==> config.mk <==
export PLATFORM = asap7
export DESIGN_NAME = ad7606_emu
export DESIGN_NICKNAME = d
export VERILOG_FILES = /design/src/rtl/ad7606_pkg.sv /design/src/rtl/ad7606_emu_wordmux.sv /design/src/rtl/ad7606_emu.sv
export SDC_FILE = /design/constraint.sdc
export NUM_CORES = 1
export LEC_CHECK = 0
export BUFFER_PORTS_ARGS = -buffer_cell BUFx3_ASAP7_75t_R
export CORE_MARGIN = 2.5
export CORE_UTILIZATION = 59
export CORNER = TC
export DETAILED_ROUTE_END_ITERATION = 6
export HOLD_SLACK_MARGIN = 15.0
export PLACE_DENSITY = 0.81
export SYNTH_ARGS = -nofsm -noshare
export SYNTH_HDL_FRONTEND = slang
export SYNTH_SLANG_ARGS = --single-unit
export TNS_END_PERCENT = 10
==> constraint.sdc <==
# times in ps, capacitances in fF
create_clock -name clk -period 420 [get_ports clk]
set_input_delay 42 -clock clk [delete_from_list [all_inputs] [get_ports clk]]
set_output_delay 42 -clock clk [all_outputs]
set_load 1 [all_outputs]
==> src/rtl/ad7606_pkg.sv <==
// Shared types and constants for the AD7606 parallel-interface emulator.
package ad7606_pkg;

  typedef enum logic [1:0] {
    IDLE     = 2'd0,
    RST_HOLD = 2'd1,
    CONV     = 2'd2,
    READY    = 2'd3
  } state_e;

  localparam int unsigned NUM_CH      = 8;
  localparam int unsigned NUM_WORDS   = 16;
  localparam int unsigned SAMPLE_W    = 18;
  localparam int unsigned CH_W        = 3;
  localparam int unsigned IDX_W       = 5;
  localparam int unsigned WORD_W      = 16;
  localparam int unsigned FRAME_CNT_W = 15;
  localparam int unsigned OS_W        = 3;

  // os code 7 is reserved on the real part and behaves like no oversampling
  localparam logic [OS_W-1:0] OS_NONE_CODE = 3'd7;

  typedef logic [NUM_CH-1:0][SAMPLE_W-1:0] frame_t;

  function automatic logic [OS_W-1:0] os_eff(input logic [OS_W-1:0] os);
    return (os == OS_NONE_CODE) ? OS_W'(0) : os;
  endfunction

endpackage

==> src/rtl/ad7606_emu_wordmux.sv <==
// Combinational mapping of (frame, read index) to the 16-bit parallel word.
module ad7606_emu_wordmux
  import ad7606_pkg::*;
(
  input  frame_t            frame,
  input  logic [IDX_W-1:0]  idx,
  output logic [WORD_W-1:0] word_c
);

  logic [CH_W-1:0]     ch;
  logic [SAMPLE_W-1:0] smp;

  // Even words carry sample MSBs, odd words the 2 LSBs plus channel tag
  always_comb begin
    word_c = '0;
    ch     = idx[3:1];
    smp    = frame[ch];
    if (idx < IDX_W'(NUM_WORDS)) begin
      if (idx[0]) word_c = {smp[1:0], 1'b0, ch, 10'b0};
      else        word_c = smp[17:2];
    end
  end

endmodule

==> src/rtl/ad7606_emu.sv <==
// AD7606 emulator: convst-driven conversion timing, frame latch and readout.
module ad7606_emu
  import ad7606_pkg::*;
#(
  parameter int unsigned         BUSY_CYCLES = 40,
  parameter logic [SAMPLE_W-1:0] FIX_DEF     = 18'h00000
) (
  input  logic                clk,
  input  logic                rst,
  input  logic                ad_convstab,
  input  logic                ad_cs,
  input  logic                ad_rd,
  input  logic                ad_reset,
  input  logic [OS_W-1:0]     ad_os,
  input  logic                pat_sel,
  input  logic [SAMPLE_W-1:0] fix_val,
  output logic [WORD_W-1:0]   ad_data,
  output logic                ad_busy,
  output logic                first_data,
  output logic                err_overrun
);

  // Longest conversion is BUSY_CYCLES << 6
  localparam int unsigned CNT_W = $clog2(BUSY_CYCLES * 64 + 1);

  state_e                 state_q, state_d;
  logic                   convst_q, convst_d;
  logic                   rd_q, rd_d;
  logic [CNT_W-1:0]       cnt_q, cnt_d;
  logic [FRAME_CNT_W-1:0] frame_cnt_q, frame_cnt_d;
  logic [IDX_W-1:0]       idx_q, idx_d;
  frame_t                 frame_q, frame_d;
  logic [WORD_W-1:0]      hold_q, hold_d;
  logic [WORD_W-1:0]      data_q, data_d;
  logic                   pres0_q, pres0_d;
  logic                   first_q, first_d;
  logic                   busy_q, busy_d;
  logic                   err_q, err_d;
  logic [SAMPLE_W-1:0]    fix_cap_q, fix_cap_d;

  logic                   convst_edge;
  logic                   rd_fall;
  logic [CNT_W-1:0]       conv_len;
  logic [WORD_W-1:0]      word_c;

  ad7606_emu_wordmux u_wordmux (
    .frame  (frame_q),
    .idx    (idx_q),
    .word_c (word_c)
  );

  // Next-state: edge detection, conversion sequencing, readout, device reset
  always_comb begin
    state_d     = state_q;
    convst_d    = ad_convstab;
    rd_d        = ad_rd;
    cnt_d       = cnt_q;
    frame_cnt_d = frame_cnt_q;
    idx_d       = idx_q;
    frame_d     = frame_q;
    hold_d      = hold_q;
    pres0_d     = pres0_q;
    busy_d      = busy_q;
    err_d       = err_q;
    fix_cap_d   = fix_cap_q;

    convst_edge = ad_convstab & ~convst_q;
    rd_fall     = rd_q & ~ad_rd & ~ad_cs;
    conv_len    = CNT_W'(BUSY_CYCLES) << os_eff(ad_os);

    if (rd_fall) begin
      hold_d  = word_c;
      pres0_d = (idx_q == '0);
      if (idx_q < IDX_W'(NUM_WORDS)) idx_d = idx_q + IDX_W'(1);
    end

    case (state_q)
      IDLE, READY: begin
        if (convst_edge) begin
          state_d = CONV;
          busy_d  = 1'b1;
          idx_d   = '0;
          cnt_d   = conv_len - CNT_W'(1);
        end
      end
      CONV: begin
        if (convst_edge) err_d = 1'b1;
        if (cnt_q == '0) begin
          fix_cap_d = fix_val;
          for (int unsigned k = 0; k < NUM_CH; k++) begin
            frame_d[k] = pat_sel ? fix_val : {CH_W'(k), frame_cnt_q};
          end
          frame_cnt_d = frame_cnt_q + FRAME_CNT_W'(1);
          busy_d      = 1'b0;
          state_d     = READY;
        end else begin
          cnt_d = cnt_q - CNT_W'(1);
        end
      end
      RST_HOLD: state_d = IDLE;
      default:  state_d = IDLE;
    endcase

    if (ad_reset) begin
      state_d     = RST_HOLD;
      convst_d    = 1'b0;
      rd_d        = 1'b0;
      cnt_d       = '0;
      frame_cnt_d = '0;
      idx_d       = '0;
      frame_d     = '0;
      hold_d      = '0;
      pres0_d     = 1'b0;
      busy_d      = 1'b0;
      err_d       = 1'b0;
      fix_cap_d   = FIX_DEF;
    end

    data_d  = ad_cs ? '0 : hold_d;
    first_d = ~ad_cs & pres0_d;
  end

  // State and output registers with synchronous reset
  always_ff @(posedge clk) begin
    if (rst) begin
      state_q     <= IDLE;
      convst_q    <= 1'b0;
      rd_q        <= 1'b0;
      cnt_q       <= '0;
      frame_cnt_q <= '0;
      idx_q       <= '0;
      frame_q     <= '0;
      hold_q      <= '0;
      data_q      <= '0;
      pres0_q     <= 1'b0;
      first_q     <= 1'b0;
      busy_q      <= 1'b0;
      err_q       <= 1'b0;
      fix_cap_q   <= FIX_DEF;
    end else begin
      state_q     <= state_d;
      convst_q    <= convst_d;
      rd_q        <= rd_d;
      cnt_q       <= cnt_d;
      frame_cnt_q <= frame_cnt_d;
      idx_q       <= idx_d;
      frame_q     <= frame_d;
      hold_q      <= hold_d;
      data_q      <= data_d;
      pres0_q     <= pres0_d;
      first_q     <= first_d;
      busy_q      <= busy_d;
      err_q       <= err_d;
      fix_cap_q   <= fix_cap_d;
    end
  end

  assign ad_data     = data_q;
  assign ad_busy     = busy_q;
  assign first_data  = first_q;
  assign err_overrun = err_q;

endmodule

## After elaboration in Yosys (flattened, before gate mapping)

Index checks and enable logic that the tools add are counted.

| storage, ports and cells | value |
|---|---|
| output and inout port bits | 19 |
| register bits after elaboration | 216 |
| word-level logic and storage cells | 88 |

| operators by class | value |
|---|---|
| multiplexer cells | 31 |
| bitwise operators | 7 |
| eq/ne operators | 9 |
| shift operators | 1 |
| $add $sub $neg | 4 |
| reduce and logical (&&, ||, !) cells | 13 |
| order comparisons | 2 |

Operators by type and width:

| operator | count |
|---|---|
| 18-bit 2-to-1 mux | 9 |
| 16-bit 2-to-1 mux | 4 |
| 18-bit binary-select mux with 3-bit select | 1 |
| 12-bit 2-to-1 mux | 2 |
| 12-bit case mux with 2 select lines | 1 |
| 12-bit by 1-bit subtractor with 12-bit output (second input constant) | 2 |
| 5-bit 2-to-1 mux | 4 |
| 15-bit by 1-bit adder with 15-bit output (second input constant) | 1 |
| 12-bit zero test | 1 |
| 6-bit by 3-bit << shifter with 12-bit output (first input constant) | 1 |
| 2-bit AND reduction | 4 |
| 2-bit inequality test (second input constant) | 3 |
| 3-bit inequality test (second input constant) | 2 |
| 2-bit case mux with 3 select lines | 1 |
| 3-bit AND reduction | 2 |
| 2-bit OR reduction | 3 |
| 5-bit by 1-bit adder with 5-bit output (second input constant) | 1 |
| 5-bit zero test | 1 |
| 5-bit less-than comparator (second input constant) | 1 |
| 1-bit 2-to-1 mux | 5 |
| 1-bit bitwise AND | 4 |
| 2-bit equality test (second input constant) | 2 |
| 3-bit by 4-bit less-than comparator with 1-bit output (second input constant) | 1 |
| 2-bit 2-to-1 mux | 2 |
| other kinds (7) | 9 |

## Logic depth before layout (Yosys ltp)

Gate-level depths: netlist of the first run.

| logic depth | value |
|---|---|
| depth in word-level cells | 6 |
| mapped depth | 7 |

## Modules after synthesis

A second synthesis of the first run with hierarchy kept.

| second synthesis, totals | value |
|---|---|
| cells, all modules | 761 |
| area, all modules | 89.128 um^2 |

By module, submodules not included:

| module | cells each | instances | area each (um^2) |
|---|---|---|---|
| ad7606_emu | 466 | 1 | 62.825 |
| ad7606_emu_wordmux | 295 | 1 | 26.302 |

## Worst setup path before layout of the first run

Ideal clock, no wire load.

| timing | value |
|---|---|
| kind | register -> register |
| start point | register cnt_q[2] |
| end point | register frame_cnt_q[14] |
| stages on the path, launching flop included | 7 |
| buffers on the path | 0 |
| setup time | 14.9 ps |
| arrival | 291.4 ps |
| setup slack | 113.8 ps |
| cells stage by stage | DFFHQNx1 AND5x2 AND5x2 NAND2x2 OR5x1 XOR2x2 AND2x4 |

| on the way | value |
|---|---|
| cells in the longest elaborated chain, start to end | 2 |

Ends and longest elaborated chain:

| what | RTL line | source |
|---|---|---|
| start, declared | ad7606_emu.sv:29 | `logic [CNT_W-1:0] cnt_q, cnt_d;` |
| start signal, assigned | ad7606_emu.sv:144 | `cnt_q <= cnt_d;` |
| 12-bit zero test | ad7606_emu.sv:88 | `if (cnt_q == '0) begin` |
| 2-bit AND reduction (no line) | n/a |  |
| end signal, assigned | ad7606_emu.sv:145 | `frame_cnt_q <= frame_cnt_d;` |
| end, declared | ad7606_emu.sv:30 | `logic [FRAME_CNT_W-1:0] frame_cnt_q, frame_cnt_d;` |

No other way between the ends.
A chain may end at the register's enable or synchronous reset.

## Worst setup path after layout of the first run

| timing | value |
|---|---|
| start point | register state_q[1] |
| end point | register cnt_q[7] |

| on the way | value |
|---|---|
| cells in the longest elaborated chain, start to end | 4 |
| elaborated cells between the ends (all ways) | 9 |
| those cells by class | eq/ne (4); mux (1); reduce/logical (4) |

Ends and longest elaborated chain:

| what | RTL line | source |
|---|---|---|
| start, declared | ad7606_emu.sv:26 | `state_e state_q, state_d;` |
| start signal, assigned | ad7606_emu.sv:141 | `state_q <= state_d;` |
| 2-bit equality test / 2-bit zero test (equally long branches) | ad7606_emu.sv:77 | `case (state_q)` |
| 2-bit OR reduction | ad7606_emu.sv:77 |  |
| 2-bit inequality test (no line) / 2-bit nonzero test (equally long branches) | n/a |  |
| 3-bit AND reduction (no line) | n/a |  |

Several ways; a longest one is shown, not always the timed one.

==> results, run 1 <==
- Clock-pin slew was measured on the worst setup and hold paths at 54 ps.
- The most critical setup path has its startpoint at state_q[1].
- Across the VDD grid, the largest voltage drop is 3.24 mV.
- The remaining antenna violation count after routing is 0.
- The number of placement rows is 37.
- The source-to-sink clock delay at the later pin of the worst-skew pair is 73 ps.
- The critical path class is register to register.
- Compared with the post-synthesis result, the final layout area differs by 16.2%.
- The worst reg2reg path depth is 6.
- Before antenna repair, the detailed router went through 4 iterations.
- The total grt overflow is 0.
- After routing, the total negative slack on setup checks comes to 0 ps.
- The half-perimeter wire length after placement is 839 µm.
- Dividing total power by cell area gives a power density of 6510 mW/mm².
- The final worst hold slack is 19.2 ps.
- The number of max-cap violations is 0.
- In the global route stage, M4 resource usage came out at 2.11%.
- The number of antenna diodes is 0.
- The last weighted congestion value of the routability-driven placer is 0.513.
- The global-route usage over all layers is 6.06%.
- The placed instance area is 68.0 µm².
- Of the available clock period, the critical path in the final layout requires 83.7%.
- The vias after detailed routing is 4287.
- In this run the register-to-register setup slack is 69 ps.
- The number of warnings issued by yosys is 1.
- The most critical setup path has its endpoint at cnt_q[7].
- The first-pass GRT wire length is 1870 µm.
- The capture instance of the worst register-to-register path is cnt_q[7].
- The average detailed-routed wire length per instance is 1.94 µm.
- In this run, CTS created clock tree buffers numbering 9.
- The die span in x is 15.4 µm.
- In the routed design, unresolved DRC markers number 0.
- The flow ran to the end, and the final reports show no timing, DRC or antenna violations.
- The global-route track usage on M3 is 11.7%.
- The max-slew violation count is 0.
- The per-cell via count in the routed design is 6.93.
- Once the clock tree was built, the setup fixing pass inserted 0 buffers.
- The most common flop cell mapped by yosys is DFFHQNx1_ASAP7_75t_R.
- The first-iteration detailed-routing DRC count is 109.
- The analysis attributes to cell leakage a power of 66.7 nW.
- The die is 15.4 µm tall.
- The total power consumption of the routed design is 479 µW.
- The flop and latch count out of synthesis is 93.
- After global routing, the most crowded layer is M2.
- Prior to clock tree synthesis, the placed netlist has a worst setup slack of 88.6 ps.
- The startpoint identified for the worst register-to-register timing path is state_q[1].
- For this design the top-level I/O count stands at 47.
- For this design, the sink count on the clock tree is 93.
- STA puts the critical path data arrival time at 409 ps.
- Derived from the worst setup path, the maximum achievable clock frequency is 2850 MHz.
- Once the clock tree was built, the resizer swapped 0 gates to a different size.
- The clock arrives with 8.55 ps of skew.
- The worst max-slew margin expressed relative to the limit is 34.5%.
- The total wirelength of the detailed-routed design is 1200 µm.
- TritonCTS built the clock tree.
- Cells with a size suffix above 1 make up 41.5% of the layout.
- The routed design could run at a clock period as short as 351 ps.
- The post-synth net total is 489.
- The deepest level of the CTS H-tree is 3.
- Once the floorplan was initialized, standard cells occupied 61.5% of the core.
- The startpoint kind of the worst setup timing path is a register.
- The cell at the root of the clock tree is BUFx2_ASAP7_75t_R.
- The cell count after synthesis came out at 461.
- Setup repair after global routing left no endpoint under its margin.
- By area the synthesized netlist is led by DFFHQNx1_ASAP7_75t_R (43%), AND2x2_ASAP7_75t_R (6.1%), OA211x2_ASAP7_75t_R (5.3%).
- The maximum buffer depth of the clock tree is 2.
- The area share of the largest cell type after synthesis is 42.8%.
- The via count of the first global-routing pass was 3874.
- The final number of hold-violating endpoints came to 0.
- The worst hold path belongs to the class primary input to register.
- The count of buffers from port buffering is 46.
- For this design, the CTS-stage hold fixing added 34 buffers.
- The average footprint of a synthesized cell is 0.137 µm².
- The critical path endpoint category is a register.
- At the pin with the least slew margin, the transition time is 209 ps.
- In this run the standard cell core region covers 103 µm².
- Entering global routing, the biggest net connects 35 pins.
- Setup violations remaining at the end of the flow were counted as 0.
- For this run, asynchronously set or reset flops after synthesis account for 0%.
- After the last flow step, the layout net total stands at 568.
- The largest driver fanout on the critical path is 17.
- The cell area after technology mapping is 63.4 µm².
- The distinct cell type count of the synthesized netlist is 36.
- The required time reported for the critical path endpoint is 478 ps.
- The floorplan step defined a die boundary enclosing 236 µm².
- The largest area contributor in the netlist is DFFHQNx1_ASAP7_75t_R.
- The final critical-path setup slack is 68.6 ps.
- Summing the sequential cell areas from Yosys gives 42.8% of the chip area.
- Global routing consumed, on the M2 layer, 13.3% of the routing resources.
- The area of all placed cells without fillers is 73.6 µm².
==> Yosys cell counts, types with 9 or more instances <==
| library cell | n |
|---|---|
| INVx1_ASAP7_75t_R | 45 |
| AO21x1_ASAP7_75t_R | 9 |
| AND3x1_ASAP7_75t_R | 21 |
| OAI22x1_ASAP7_75t_R | 14 |
| OR3x1_ASAP7_75t_R | 35 |
| AND2x2_ASAP7_75t_R | 44 |
| NOR2x1_ASAP7_75t_R | 16 |
| NAND2x1_ASAP7_75t_R | 33 |
| AOI211x1_ASAP7_75t_R | 15 |
| OA211x2_ASAP7_75t_R | 29 |
| OA21x2_ASAP7_75t_R | 15 |
| BUFx2_ASAP7_75t_R | 26 |
| DFFHQNx1_ASAP7_75t_R | 93 |
==> power breakdown <==
| part | switching [mW] | internal, mW | total [mW] | leakage, nW |
|---|---|---|---|---|
| Sequential | 0.00436 | 0.264 | 0.269 | 20.4 |
| Combinational | 0.0323 | 0.0295 | 0.0618 | 44.5 |
| Clock | 0.105 | 0.0438 | 0.149 | 1.85 |
| Total | 0.141 | 0.338 | 0.479 | 66.7 |
==> flip-flops by register name (all words and copies together), names as in the netlist <==
| register | cells |
|---|---|
| frame_cnt_q | 15 |
| frame_q | 21 |
| idx_q | 5 |
| ad_data | 16 |
| pres0_q | 1 |
| err_overrun | 1 |
| convst_q | 1 |
| first_data | 1 |
| cnt_q | 12 |
| state_q | 2 |
| rd_q | 1 |
| ad_busy | 1 |
| hold_q | 16 |
==> how the worst min path moves through the flow <==
stage	end	startpoint	depth (start not counted)
2_1_floorplan	convst_q	ad_convstab	1
3_3_place_gp	frame_q[3]	frame_q[3]	1
3_5_place_dp	frame_q[6]	frame_q[6]	1
4_1_cts	frame_q[11]	fix_val[11]	5
5_1_grt	frame_q[10]	fix_val[10]	5
6_report	ad_data[13]	ad_cs	3
==> cells in the final DEF (no fill, tap or decap), types with 9 or more instances in the layout <==
cell type,n
AND2x2_ASAP7_75t_R,44
AND3x1_ASAP7_75t_R,21
AO21x1_ASAP7_75t_R,9
AOI211x1_ASAP7_75t_R,15
BUFx2_ASAP7_75t_R,54
BUFx3_ASAP7_75t_R,49
DFFHQNx1_ASAP7_75t_R,93
INVx1_ASAP7_75t_R,45
NAND2x1_ASAP7_75t_R,33
NOR2x1_ASAP7_75t_R,16
OA211x2_ASAP7_75t_R,29
OA21x2_ASAP7_75t_R,15
OAI22x1_ASAP7_75t_R,14
OR3x1_ASAP7_75t_R,35
==> layer usage <==
metal  vias up  wire length (µm)
M7           -                 0
M6           0                 0
M5           0                57
M4          40               101
M3         221               570
M2        2278               470
M1        1748                 -
==> layout make-up <==
| type | count | area, µm² |
|---|---|---|
| fillers | 501 | 29.4 |
| clock inverters | 6 | 1.52 |
| inverters | 46 | 2.03 |
| flip-flops and latches | 93 | 27.1 |
| well taps | 74 | 2.16 |
| multi-input cells | 295 | 32.2 |
| repair buffers | 95 | 7.71 |
| clock buffers | 10 | 0.860 |
==> stage by stage <==
step / std cells / util, %
finish: 619 / 71.4
global route: 619 / 71.4
CTS: 608 / 70.7
detailed placement: 558 / 66.0
global placement: 558 / 66.0
floorplan: 461 / -
==> cells by family (layout without fill, tap and decap cells) <==
logic type             Yosys count  count (layout)  synth area share [%]
AND/OR/NAND/NOR                178             178                  26.4
AO/OA/AOI/OAI                  103             103                  20.9
flip-flops                      93              93                  42.8
buffers and inverters           73             157                  6.33
XOR/XNOR                        14              14                  3.54
==> worst max-delay path, stage by stage, from the launching register on <==
cell	delay, ps
DFFHQNx1_ASAP7_75t_R	92
INVx2_ASAP7_75t_R	40
NAND2x1_ASAP7_75t_R	43
OAI21x1_ASAP7_75t_R	75
NAND2x1_ASAP7_75t_R	35
AO21x1_ASAP7_75t_R	32
NAND2x1_ASAP7_75t_R	13
Power figures use the tool's default switching activity.
==> run 2: changes to the inputs <==
--- a/config.mk
+++ b/config.mk
@@ -5,13 +5,14 @@
 export SDC_FILE = /design/constraint.sdc
 export NUM_CORES = 1
 export LEC_CHECK = 0
+export ABC_AREA = 1
 export BUFFER_PORTS_ARGS = -buffer_cell BUFx3_ASAP7_75t_R
 export CORE_MARGIN = 2.5
-export CORE_UTILIZATION = 59
+export CORE_UTILIZATION = 60
 export CORNER = TC
 export DETAILED_ROUTE_END_ITERATION = 6
 export HOLD_SLACK_MARGIN = 15.0
-export PLACE_DENSITY = 0.81
+export PLACE_DENSITY = 0.82
 export SYNTH_ARGS = -nofsm -noshare
 export SYNTH_HDL_FRONTEND = slang
 export SYNTH_SLANG_ARGS = --single-unit
==> constraint.sdc (replaced) <==
# times in ps, capacitances in fF
create_clock -name clk -period 330 [get_ports clk]
set_input_delay 33 -clock clk [delete_from_list [all_inputs] [get_ports clk]]
set_output_delay 33 -clock clk [all_outputs]
set_load 1 [all_outputs]
==> results, run 2 <==
- Status: completed (unchanged).
- The global-route usage over all layers was 6.04% (was 6.06%).
- The arrival time at the worst endpoint is 350 ps (was 409 ps).
- The clock edge transition at the registers on the reported setup and hold paths is 27 ps (was 54 ps).
- The count of buffers from port buffering is 46 (unchanged).
- Sequence of cells on the critical path: INVx4 -> NOR2x2 -> NOR2x2 -> NAND2x1 -> OAI21x1 -> NOR2x2 -> AND3x2 -> NOR2x1 -> AOI21x1 (was INVx2 -> NAND2x1 -> OAI21x1 -> NAND2x1 -> AO21x1 -> NAND2x1).
- The post-CTS setup buffer count is 0 (unchanged).
- The number of nets in the layout is 619 (was 568).
- The required time reported for the critical path endpoint is 383 ps (was 478 ps).
- The last weighted congestion value of the routability-driven placer is 0.563 (was 0.513).
- The classification of the worst-slack hold path is primary input to register (unchanged).
- The critical-path cell with the highest stage delay is DFFHQNx1_ASAP7_75t_R (unchanged).
- The synthesized netlist cell count is 525 (was 461).
- The number of warnings issued by yosys is 1 (unchanged).
- The number of primary I/O pins is 47 (unchanged).
- The final count of negative-setup-slack endpoints is 0 (unchanged).
- The count of fill cells added during filler insertion is 529 (was 501).
- Top cells by area in the synthesized netlist: DFFHQNx1_ASAP7_75t_R (39%), AOI21x1_ASAP7_75t_R (6.8%), NAND2x1_ASAP7_75t_R (5.5%) (was DFFHQNx1_ASAP7_75t_R (43%), AND2x2_ASAP7_75t_R (6.1%), OA211x2_ASAP7_75t_R (5.3%)).
- The number of antenna diodes is 0 (unchanged).
- Setup repair after global routing missed its margin: false (unchanged).
- The flop and latch count out of synthesis is 93 (unchanged).
- The top cell family by delay on the critical path was simple AND/OR/NAND/NOR gates (was compound AO/OA/AOI/OAI gates).
- The first-iteration detailed-routing DRC count came to 102 (was 109).
- The power density of the placed cells was 8730 mW/mm² (was 6510 mW/mm²).
- The worst max-slew margin expressed relative to the limit was 58.5% (was 34.5%).
- The critical path endpoint category is a register (unchanged).
- The total buffers and inverters traversed by the critical path is 1 (unchanged).
- The largest driver fanout on the critical path is 10 (was 17).
- The max-slew violation count is 0 (unchanged).
- The via count of the first global-routing pass is 4336 (was 3874).
- The number of buffers inserted during clock tree synthesis is 9 (unchanged).
- The first-pass iteration count of the detailed router was 2 (was 4).
- The maximum buffer depth of the clock tree is 2 (unchanged).
- The part of the cycle the worst path needs came to 89.7% (was 83.7%).
- The initial core utilization is 63.1% (was 61.5%).
- The total wirelength of the detailed-routed design came to 1220 µm (was 1200 µm).
- The total die area is 247 µm² (was 236 µm²).
- The critical path class is register to register (unchanged).
- The shortest period the worst path allows was 296 ps (was 351 ps).
- Commonest cells after routing, fill and taps aside: DFFHQNx1_ASAP7_75t_R (93), INVx1_ASAP7_75t_R (67), BUFx3_ASAP7_75t_R (54) (was DFFHQNx1_ASAP7_75t_R (93), BUFx2_ASAP7_75t_R (54), BUFx3_ASAP7_75t_R (49)).
- The area share of the largest cell type after synthesis is 39.3% (was 42.8%).
- The source-to-sink clock delay at the later pin of the worst-skew pair is 66 ps (was 73 ps).
- The deepest level of the CTS H-tree is 3 (unchanged).
- The number of cells upsized or downsized after cts was 0 (unchanged).
- The vias after detailed routing was 4368 (was 4287).
- The number of max-cap violations is 0 (unchanged).
- The cell area after technology mapping was 68.9 µm² (was 63.4 µm²).
- The half-perimeter wire length after placement is 925 µm (was 839 µm).
- The pin count of the biggest net entering global routing is 44 (was 35).
- The setup clock skew after layout is 4.50 ps (was 8.55 ps).
- The startpoint kind of the worst setup timing path is a register (unchanged).
- The final number of hold-violating endpoints is 0 (unchanged).
- The number of flip-flops under the largest register name was 21 (unchanged).
- The clock net sink count came to 93 (unchanged).
- The static leakage is 68.9 nW (was 66.7 nW).
- The critical path's largest stage delay is 80 ps (was 92 ps).
- The per-cell via count in the routed design was 6.51 (was 6.93).
- The average detailed-routed wire length per instance is 1.81 µm (was 1.94 µm).
- The cell repeated most along the worst path was NOR2x2_ASAP7_75t_R (was NAND2x1_ASAP7_75t_R).
- The area added between synthesis and finish is 12.7% (was 16.2%).
- The most frequent cell after synthesis is DFFHQNx1_ASAP7_75t_R (unchanged).
- The share of cells above drive strength 1 came to 33.1% (was 41.5%).
- The register ranked first by flip-flop count is frame_q (unchanged).
- The largest area contributor in the netlist is DFFHQNx1_ASAP7_75t_R (unchanged).
- The transition time of the tightest slew-check pin came to 133 ps (was 209 ps).
- The quantity of hold-fixing buffers added after cts is 24 (was 34).
- The vertical die dimension came to 15.7 µm (was 15.4 µm).
- The distinct cell type count of the synthesized netlist is 42 (was 36).
- The average footprint of a synthesized cell is 0.131 µm² (was 0.137 µm²).
- The area of the core is 109 µm² (was 103 µm²).
- The post-synth net total is 553 (was 489).
- The cell at the root of the clock tree is BUFx4_ASAP7_75t_R (was BUFx2_ASAP7_75t_R).
- The remaining antenna violation count after routing came to 0 (unchanged).
- The peak supply drop came to 5.50 mV (was 3.24 mV).
- The total grt overflow is 0 (unchanged).
- The total negative slack for setup checks came to 0 ps (unchanged).
- The TritonCTS clock tree was built (unchanged).
- The first-pass GRT wire length came to 1990 µm (was 1870 µm).
- The maximum clock rate is 3380 MHz (was 2850 MHz).
- The number of placement rows is 38 (was 37).
- The die span in x is 15.7 µm (was 15.4 µm).
- The total power consumption of the routed design is 677 µW (was 479 µW).
- The fraction of registers with async set or reset after synthesis was 0% (unchanged).
- The leading cell type in the layout, fill and taps excluded is DFFHQNx1_ASAP7_75t_R (unchanged).
- The most common flop cell mapped by yosys is DFFHQNx1_ASAP7_75t_R (unchanged).
- Top cell types by occurrence after synthesis: DFFHQNx1_ASAP7_75t_R (93), INVx1_ASAP7_75t_R (68), NAND2x1_ASAP7_75t_R (43) (was DFFHQNx1_ASAP7_75t_R (93), INVx1_ASAP7_75t_R (45), AND2x2_ASAP7_75t_R (44)).
- The share of synthesized area occupied by flip-flops and latches is 39.3% (was 42.8%).
- The DRC violation count after routing is 0 (unchanged).
## run 2: changes by cell type in the layout (fill, tap and decap cells not counted), sizes merged, moves of 13 or more
cell	before	now
INV	48	77
AND2	45	31
NOR2	16	40
OR3	35	10
AOI21	5	40
NOR3	1	15
OA211	29	6
OA21	15	30
NAND2	34	47
AO21	9	35
## run 2: metal layers
layer  GRT usage, %  wire length [µm]  part of all wire, %  vias up
M7                0                 0                    0        -
M6                0                 0                    0        0
M5             2.25                47                  3.9        0
M4             1.26                56                  4.6       41
M3             13.0               637                   52      153
M2             12.5               475                   39     2329
M1                -                 -                    -     1845
## run 2: worst reg2reg max path, stage by stage, from the launching register on
cell and delay [ps]:
DFFHQNx1_ASAP7_75t_R 80, INVx4_ASAP7_75t_R 19, NOR2x2_ASAP7_75t_R 33, NOR2x2_ASAP7_75t_R 24, NAND2x1_ASAP7_75t_R 16, OAI21x1_ASAP7_75t_R 22, NOR2x2_ASAP7_75t_R 21, AND3x2_ASAP7_75t_R 41
NOR2x1_ASAP7_75t_R 15, AOI21x1_ASAP7_75t_R 14
## run 2: through the flow
stage	instances	worst slack (ps)	utilization [%]	hold slack [ps]	instance area [µm²]
2_1_floorplan	525	47.8	-	27.7	68.9
3_3_place_gp	631	39.4	67.4	46.4	73.6
3_5_place_dp	631	34.6	67.4	46.5	73.6
4_1_cts	670	34.5	71.1	15.2	77.6
5_1_grt	671	21.1	71.1	15.7	77.6
6_report	671	33.9	71.1	17.5	77.6
## run 2: logic make-up (layout without fill, tap and decap cells)
family,Yosys count,after routing,synth area share [%]
AO/OA/AOI/OAI,150,150,24.6
XOR/XNOR,8,8,1.90
buffers and inverters,101,171,8.67
flip-flops,93,93,39.3
AND/OR/NAND/NOR,173,173,25.5
## run 2: final cells by class
cell class	instances	area, µm²	area share [%]
clock inverter	1	0.0729	0.0939
tap	76	2.22	2.85
timing repair buffer	80	6.69	8.62
inverter	76	3.57	4.60
sequential	93	27.1	34.9
multi-input combinational	331	35.8	46.1
clock buffer	14	2.14	2.76
## run 2: worst paths after layout
| check | from | to | slack, ps | depth (start not counted) |
|---|---|---|---|---|
| worst min register to register | frame_q[52] | frame_q[52] | 58 | 1 |
| worst min-delay path | fix_val[8] | frame_q[8] | 17 | 5 |
| worst max-delay path | state_q[0] | cnt_q[7] | 34 | 9 |
| worst max register to register | state_q[0] | cnt_q[7] | 34 | 9 |
## run 2: report_power, final
group	internal [mW]	switching, mW	leakage, nW
clock network	0.129	0.110	3.03
registers	0.337	0.00452	20.4
logic	0.0392	0.0573	45.4
